File: src/rtl/neo_irq_ctrl.sv
// neo_irq_ctrl: 68k interrupt controller (levels 1-3).
// Latches VBlank (L1), timer (L2) and cold-boot (L3) requests and drives
// active-low IPL1/IPL0 from the highest pending level. It snoops the 68k bus
// for lower-byte writes to the IRQ acknowledge register.
//
// Bus snoop handshake: an ack is accepted on a rising edge when
// nAS=0, M68K_RW=0, nLDS=0, M68K_ADDR==ACK_ADDR and the snooper is armed.
// Accepting an ack disarms the snooper. It re-arms on any edge where nAS=1,
// so each bus cycle produces at most one ack.
//
// Optional feature macro: NEO_IRQ_SYNC_EN
//   defined   : VBLANK_IRQ/TIMER_IRQ pass a 2-flop synchronizer and a
//               rising-edge detector, so one request is made per input rise.
//   undefined : the inputs are already-synchronous pulses, and each high
//               sample sets the pending bit.
module neo_irq_ctrl #(
    parameter logic [22:0] ACK_ADDR      = 23'h1E0006,
    parameter bit          COLD_BOOT_IRQ = 1'b1
) (
    input  logic        CLK_68KCLK,
    input  logic        nRESET,
    input  logic        VBLANK_IRQ,
    input  logic        TIMER_IRQ,
    input  logic [22:0] M68K_ADDR,
    input  logic [15:0] M68K_DATA,
    input  logic        nAS,
    input  logic        nLDS,
    input  logic        M68K_RW,
    output logic        IPL1,
    output logic        IPL0,
    output logic [2:0]  IRQ_PENDING
);

    localparam logic [2:0] PEND_RST = COLD_BOOT_IRQ ? 3'b100 : 3'b000;
    localparam logic [1:0] IPL_RST  = COLD_BOOT_IRQ ? 2'b00  : 2'b11;

    logic [2:0] pend_q, pend_d;
    logic [1:0] ipl_q, ipl_d;
    logic       ack_armed_q, ack_armed_d;
    logic       set_vb, set_tm;
    logic       ack_hit;
    logic [2:0] clr;

    // The ack register only decodes DATA[2:0]; the upper data bits are snooped but ignored.
    logic unused_data;
    assign unused_data = ^M68K_DATA[15:3];

`ifdef NEO_IRQ_SYNC_EN
    logic [2:0] vb_sync_q, tm_sync_q;

    // Two synchronizer flops followed by the edge-detect history flop, per input.
    always_ff @(posedge CLK_68KCLK) begin
        if (!nRESET) begin
            vb_sync_q <= 3'b000;
            tm_sync_q <= 3'b000;
        end else begin
            vb_sync_q <= {vb_sync_q[1:0], VBLANK_IRQ};
            tm_sync_q <= {tm_sync_q[1:0], TIMER_IRQ};
        end
    end

    assign set_vb = vb_sync_q[1] & ~vb_sync_q[2];
    assign set_tm = tm_sync_q[1] & ~tm_sync_q[2];
`else
    assign set_vb = VBLANK_IRQ;
    assign set_tm = TIMER_IRQ;
`endif

    // Decode an accepted ack, then build the next pending set and the matching IPL encoding.
    always_comb begin
        ack_hit = !nAS && !M68K_RW && !nLDS && (M68K_ADDR == ACK_ADDR) && ack_armed_q;
        clr     = 3'b000;
        if (ack_hit) begin
            clr = {M68K_DATA[0], M68K_DATA[1], M68K_DATA[2]};
        end
        // Set after clear, so a request that coincides with its own ack is not lost.
        pend_d = (pend_q & ~clr) | {1'b0, set_tm, set_vb};

        ack_armed_d = ack_armed_q;
        if (nAS) begin
            ack_armed_d = 1'b1;
        end else if (ack_hit) begin
            ack_armed_d = 1'b0;
        end

        if (pend_d[2]) begin
            ipl_d = 2'b00;
        end else if (pend_d[1]) begin
            ipl_d = 2'b01;
        end else if (pend_d[0]) begin
            ipl_d = 2'b10;
        end else begin
            ipl_d = 2'b11;
        end
    end

    // Pending flags, registered IPL and ack arming state.
    always_ff @(posedge CLK_68KCLK) begin
        if (!nRESET) begin
            pend_q      <= PEND_RST;
            ipl_q       <= IPL_RST;
            ack_armed_q <= 1'b1;
        end else begin
            pend_q      <= pend_d;
            ipl_q       <= ipl_d;
            ack_armed_q <= ack_armed_d;
        end
    end

    assign IRQ_PENDING = pend_q;
    assign IPL1        = ipl_q[1];
    assign IPL0        = ipl_q[0];

endmodule

File: config.mk
export PLATFORM = ihp-sg13g2
export DESIGN_NAME = neo_irq_ctrl
export DESIGN_NICKNAME = d
export VERILOG_FILES = /design/src/rtl/neo_irq_ctrl.sv
export SDC_FILE = /design/constraint.sdc
export NUM_CORES = 1
export LEC_CHECK = 0
export CORE_AREA = 20 20 83 86
export CTS_CLUSTER_SIZE = 5
export DETAILED_ROUTE_END_ITERATION = 6
export DIE_AREA = 0 0 103 106
export DONT_BUFFER_PORTS = 1
export PLACE_DENSITY = 0.3
export SLEW_MARGIN = 20
export SYNTH_ARGS = -nofsm -noshare
export SYNTH_HDL_FRONTEND = slang
export SYNTH_SLANG_ARGS = --single-unit
export TNS_END_PERCENT = 20
File: constraint.sdc
create_clock -name CLK_68KCLK -period 2.8 [get_ports CLK_68KCLK]
set_clock_uncertainty 0.15 [all_clocks]
set_input_delay 0.7 -clock CLK_68KCLK [delete_from_list [all_inputs] [get_ports CLK_68KCLK]]
set_output_delay 0.7 -clock CLK_68KCLK [all_outputs]
set_load 0.02 [all_outputs]
==> out/metrics.sh, run 1 <==
CTSHTREEMAXLEVEL=1
SEQ_AREA_FRAC_SYNTH_PCT=50.3
CTS.SINKS=6
FIN_CRIT_NS=1.62
NETLIST_AREA_SQ_UM=584
LAYOUT-AREA-OVERHEAD-VS-SYNTH_PCT=10.9
CTS_TREE='built'
DESIGN.DIE.AREA_SQ_UM=10900
METAL4WIRELENGTH_UM=0
ROUTABILITYCONGESTION=0.513
ROUTE.METAL3.WL_UM=576
SYNTH_AREA_PER_CELL_SQ_UM=15.8
CRITPATHARRIVALTIME_NS=1.48
WORSTPATHREQUIRED_NS=2.67
FINAL_LAYOUT_SIZE_SUFFIX_GT1_SHARE_PCT=8.89
WORST-PATH-MAX-FANOUT=5
WORST_SLEW_PIN_SLEW_NS=0.287
WIRELENGTH_UM=1650
SYNTH_FLOP_CELL='dfrbpq_1'
MIN-DELAY-PATH-CLASS='flip-flop to flip-flop'
SYNTH.DISTINCT_CELLS=16
CTS.ROOT.BUFFER_CELL='buf_2'
FINAL-MAX-SLEW-VIOLATION-COUNT=0
GR-USAGE-ALL-LAYERS_PCT=2.19
CP_SLOWEST_CELL='nor4_2'
FANOUT_VIOLATIONS=0
PORT_BUFFER_COUNT=0
YOSYS_REGISTER_BITS=6
RUN_STATUS='completed'
FINALNETCOUNT=93
SETUP.WORST_PATH.CLASS='input port to flip-flop'
CRIT_PATH_MAX_INCR_DELAY_NS=0.25
GRT_FIRST_PASS_WIRELENGTH_UM=2330
RSZ0062_AT_GRT='no'
NUM_IO_PINS=51
SYNTH_CELLS=37
FMAX_MHz=619
TIMING.CRITICAL_PATH.FROM_TYPE='input port'
LAYOUT.CELLS.MOST_COMMON_LIST='dfrbpq_1 (6), tiehi (6), nor2_1 (6), nor2b_1 (4)'
DRCVIOLATIONCOUNT=0
P_LEAK_uW=0.194
CTS_RESIZED=0
CLK_TRANSITION_REPORTED_PATHS_NS=0.04
TIMING.CRITICAL_PATH.TO_TYPE='flip-flop'
CTS-HOLD-FIX-BUFFERS=0
IRDROPWORSTVDD_uV=797
ROUTED_VIA_DENSITY=5.11
FINAL_SETUP_VIOLATIONS=0
TAP-CELL-COUNT=0
VIAS_IN_THE_FIRST_GLOBAL_ROUTE=301
DIE_H_UM=106
YOSYSWARNINGCOUNT=1
UTILIZATION_PCT=17.2
TOTAL_POWER_uW=163
HOLD_VIOL_FINAL=0
WIRELENGTH_METAL2_UM=1070
FIRST_ITER_VIOLATIONS=7
PWR_DENSITY_CELL_nW_PER_UM2=251
GRT_MAX_DEGREE=6
FLOORPLAN.ROWS=16
FINALSETUPTNS_NS=0
ROUTED_VIA_COUNT=230
TIMING.SLEW.HEADROOM_PCT=88.6
INSERTED_CLOCK_BUFFERS=3
CTS_SETUP_BUFFERS=0
CTSLONGESTPATHBUFFERS=2
DIE_W_UM=103
WORSTPATHCELLLIST='nor4_1 -> nand3_1 -> nor4_2 -> a22oi_1 -> a21oi_1'
INITIAL_CORE_UTILIZATION_PCT=15.5
CORE-AREA_SQ_UM=3770
MAX_CAP_VIOLATIONS=0
NUMBER_OF_ANTENNA_VIOLATIONS_AT_THE_FIRST_CHECK_IN_GLOBAL_ROUTING=0
DRT_FIRST_PASS_ITERS=2
CLKLATENCYLATEPIN_NS=0.14
FILLCELLCOUNT=285
ANT_NETS=0
FIN_CRIT_SH_PCT=57.7
NUM_ANTENNA_CELLS=0
WL_PER_CELL_UM=36.7
GLOBALROUTEOVERFLOWTOTAL=0
==> through the flow <==
stage | cell area (sq um) | hold slack [ns] | instances | worst slack [ns]
floorplan | 621 | 0.153 | 42 | 1.21
global placement | 621 | 0.173 | 42 | 1.00
detailed placement | 621 | 0.175 | 42 | 1.00
CTS | 648 | 0.187 | 45 | 1.16
global route | 648 | 0.240 | 45 | 1.06
finish | 648 | 0.180 | 45 | 1.18
==> per-layer routing <==
layer	share of wire [%]	track usage (%)
Metal2	65	6.16
Metal3	35	3.06
Metal4	0	0
Metal5	0	0
==> state kept, by name, indices dropped and copies added, names as in the netlist <==
| name | flops |
|---|---|
| ack_armed_q | 1 |
| IRQ_PENDING | 3 |
| ipl_q | 2 |
==> power by group <==
group	internal [uW]	total, uW	switching (uW)
clock network	21.0	40.1	18.9
logic	3.91	7.64	3.72
registers	113	115	1.84
==> logic make-up (layout without fill, tap and decap cells) <==
kind of cell           Yosys count  after routing  share of synthesized area, %
AND/OR/NAND/NOR                 23             23                          37.9
flip-flops                       6              6                          50.3
AO/OA/AOI/OAI                    5              5                          8.69
buffers and inverters            2              5                          1.86
other                            1              6                          1.24
==> worst paths after layout <==
path / start / endpoint / slack, ns / depth (start not counted)
setup / recovery: M68K_ADDR[15] / ipl_q[0] / 1.18 / 5
hold / removal: ack_armed_q / ack_armed_q / 0.18 / 2
setup reg to reg: ack_armed_q / ipl_q[0] / 1.68 / 4
hold reg to reg: ack_armed_q / ack_armed_q / 0.18 / 2
==> Yosys cell counts, types with 2 or more instances <==
library cell  n  area, sq um
nor2b_1       4         36.3
inv_1         2         10.9
nor4_1        2         21.8
nor2_1        6         43.5
nand3_1       2         18.1
a21oi_1       3         27.2
and2_1        3         27.2
dfrbpq_1      6          294
nand4_1       2         21.8
==> cell type report <==
class                   count  area, sq um  area share, %
clock buffers               3         27.2           4.20
inverters                   2         10.9           1.68
multi-input cells          28          272           42.0
flip-flops and latches      6          294           45.4
tie cells                   6         43.5           6.72
==> worst max-delay path: cells and delay by family <==
| kind | cells | cell delay, ns |
|---|---|---|
| simple gates | 3 | 0.52 |
| compound gates | 2 | 0.27 |
(Power assumes the default switching activity.)
==> run 2: changes to the inputs <==
==> constraint.sdc (replaced) <==
create_clock -name CLK_68KCLK -period 1.53 [get_ports CLK_68KCLK]
set_clock_uncertainty 0.15 [all_clocks]
set_input_delay 0.3825 -clock CLK_68KCLK [delete_from_list [all_inputs] [get_ports CLK_68KCLK]]
set_output_delay 0.3825 -clock CLK_68KCLK [all_outputs]
set_load 0.02 [all_outputs]
==> run 2 against run 1 <==
Non-clock buffer count rose by 1; combinational power up 82%; setup slack got worse by 0.91 ns; critical path type unchanged; highest routed layer unchanged.
==> out/metrics.sh, run 2 (same netlist as run 1, synthesis figures left out) <==
RUN_STATUS='completed'
WORST_R2R_ENDPOINT='ipl_q[0]'
CTSLONGESTPATHBUFFERS=2  # unchanged
SWITCHING_SHARE_PCT=15.5  # +0.55 points
CTS.ROOT.BUFFER_CELL='buf_2'
POWER.SHARE.CLOCK_PCT=25.1  # +0.5 points
GR-USAGE-ALL-LAYERS_PCT=2.27  # +0.087 points
VIAS_IN_THE_FIRST_GLOBAL_ROUTE=292  # -3.0%
RSZ0062_AT_GRT='no'
CRIT_PATH_MAX_INCR_DELAY_NS=0.16  # -0.09 ns
FMAX_MHz=793
METAL4WIRELENGTH_UM=0  # unchanged
DRT_FIRST_PASS_ITERS=3  # +1
INITIAL_CORE_UTILIZATION_PCT=15.5  # unchanged
CTS_TREE='built'
HOLD-PATH-ENDPOINT='IRQ_PENDING[0]'
POWER.COMBINATIONAL.FRACTION_PCT=4.6  # about the same
CTS-HOLD-FIX-BUFFERS=0  # unchanged
FANOUT_VIOLATIONS=0  # unchanged
RRSETUPSLACK_NS=0.43  # -1.25 ns
SEQCELLAREA_SQ_UM=294  # unchanged
PLACED_AREA_SQ_UM=628  # +1.2%
SETUP.WORST_PATH.CLASS='input port to flip-flop'
AREA_USED_BY_MULTI_INPUT_COMBINATIONAL_LOGIC_SQ_UM=272  # unchanged
TAP-CELL-COUNT=0  # unchanged
MAX_CAP_VIOLATIONS=0  # unchanged
UTILIZATION_PCT=17.4  # +0.19 points
TIMING.CRITICAL_PATH.TO_TYPE='flip-flop'
ROUTED_VIA_COUNT=231  # +0.43%
P_LEAK_uW=0.195  # +0.47%
WIRELENGTH_UM=1680  # +1.9%
ROUTED_VIA_DENSITY=5.02  # -1.7%
CTS_SETUP_BUFFERS=0  # unchanged
DESIGN.DIE.AREA_SQ_UM=10900  # unchanged
FIN_CRIT_SH_PCT=82.4
PORT_BUFFER_COUNT=0  # unchanged
TIMING.HOLD.WORST_PATH_DEPTH=1  # -1
NUM_IO_PINS=51  # unchanged
DIE_H_UM=106  # unchanged
WIRELENGTH_METAL2_UM=1060  # -1.1%
FINAL-MAX-SLEW-VIOLATION-COUNT=0  # unchanged
FILLCELLCOUNT=277  # -2.8%
FINALSETUPTNS_NS=0  # unchanged
INTERNAL_POWER_uW=253  # +83%
FINAL_SETUP_VIOLATIONS=0  # unchanged
LAYOUT.CELL_AREA.NON_FILLER_SQ_UM=655  # +1.1%
WORSTPATHREQUIRED_NS=1.40  # -1.27 ns
CRITPATHARRIVALTIME_NS=1.13  # -0.35 ns
INSERTED_CLOCK_BUFFERS=3  # unchanged
LAYOUT-AREA-OVERHEAD-VS-SYNTH_PCT=12.1
MIN-DELAY-PATH-CLASS='input port to flip-flop'
LARGEST_REGISTER_FF_COUNT=3  # unchanged
FLOORPLAN.ROWS=16  # unchanged
ANT_NETS=0  # unchanged
PWR_DENSITY_CELL_nW_PER_UM2=458  # +82%
WORSTPATHCELLLIST='nor2b_1 -> nand4_1 -> nor4_2 -> buf_1 -> a22oi_1 -> a21oi_1'
CTS.SINKS=6  # unchanged
TIMING.CRITICAL_PATH.FROM_TYPE='input port'
CRITICAL_PATH.REG2REG.STARTPOINT='ack_armed_q'
GLOBALROUTEOVERFLOWTOTAL=0  # unchanged
NUMBER_OF_ANTENNA_VIOLATIONS_AT_THE_FIRST_CHECK_IN_GLOBAL_ROUTING=0  # unchanged
FIRST_ITER_VIOLATIONS=6  # -1
WORST_R2R_PATH_DEPTH=5  # +1
LAYOUT.CELLS.MOST_COMMON_LIST='dfrbpq_1 (6), tiehi (6), nor2_1 (6), nor2b_1 (4)'
DIE_W_UM=103  # unchanged
ROUTE.METAL3.WL_UM=620  # +7.6%
SHARE_SEQ_OF_TOTAL_POWER_PCT=70.3  # -0.4 points
HOLD_VIOL_FINAL=0  # unchanged
TIMING.SLEW.HEADROOM_PCT=93.9  # +5.4 points
ROUTABILITYCONGESTION=0.507  # -1.1%
DRCVIOLATIONCOUNT=0  # unchanged
WL_PER_CELL_UM=36.6  # -0.28%
NUM_ANTENNA_CELLS=0  # unchanged
CLKLATENCYLATEPIN_NS=0.14  # about the same
CP_SLOWEST_CELL='nor4_2'
FINALNETCOUNT=94  # +1.1%
FIN_CRIT_NS=1.26
HOLD_PATH_STARTPOINT='nRESET'
CORE-AREA_SQ_UM=3770  # unchanged
WORST-PATH-MAX-FANOUT=5  # unchanged
SWITCHINGPOWER_uW=46.6  # +91%
WORST_SLEW_PIN_SLEW_NS=0.153  # -0.134 ns
FINAL_LAYOUT_SIZE_SUFFIX_GT1_SHARE_PCT=8.70  # -0.19 points
IRDROPWORSTVDD_uV=742  # -6.9%
CTSHTREEMAXLEVEL=1  # unchanged
GRT_FIRST_PASS_WIRELENGTH_UM=2330  # -0.30%
WORSTSETUPSTARTPOINT='M68K_ADDR[20]'
CLK_TRANSITION_REPORTED_PATHS_NS=0.04  # about the same
GRT_MAX_DEGREE=6  # unchanged
CTS_RESIZED=0  # unchanged
-- run 2: critical path, delay by kind of cell --
kind,cells,cell delay (ns)
AND/OR/NAND/NOR,3,0.38
AO/OA/AOI/OAI,2,0.21
buffers and inverters,1,0.16
-- run 2: metal layers --
metal / vias up / GRT usage [%] / part of all wire (%)
Metal1: 146 / - / -
Metal2: 85 / 6.53 / 63
Metal3: 0 / 3.09 / 37
Metal4: 0 / 0 / 0
Metal5: - / 0 / 0
-- run 2: per-stage QoR --
stage	std cells	hold WS, ns	total power (uW)	worst slack, ns
floorplan	42	0.153	225	0.253
global placement	43	0.172	227	0.105
detailed placement	43	0.174	227	0.0985
CTS	46	0.163	306	0.256
global route	46	0.156	315	0.169
finish	46	0.169	300	0.269
-- run 2: power by group through the flow --
| stage | clock (uW) | sequential, uW | combinational, uW |
|---|---|---|---|
| 3_3_place_gp | 0 | 213 | 13.7 |
| 4_1_cts | 81.2 | 211 | 14.1 |
| 5_1_grt | 88.3 | 211 | 16.0 |
| 6_report | 75.2 | 211 | 13.9 |
| 3_5_place_dp | 0 | 213 | 14.0 |
| 2_1_floorplan | 0 | 213 | 12.2 |
-- run 2: final cells by class --
type	instances	area share, %
inverters	2	1.66
repair buffers	1	1.11
multi-input cells	28	41.6
flip-flops and latches	6	44.9
tie cells	6	6.65
clock buffers	3	4.16
-- run 2: how the worst max path moves through the flow --
stage / endpoint / slack, ns / cells past startpoint
final: ipl_q[0] / 0.27 / 6
after global routing: ipl_q[0] / 0.17 / 6
after CTS: ipl_q[0] / 0.26 / 6
after detailed placement: ipl_q[0] / 0.1 / 6
after global placement: ipl_q[0] / 0.11 / 6
after floorplan: IRQ_PENDING[0] / 0.25 / 5
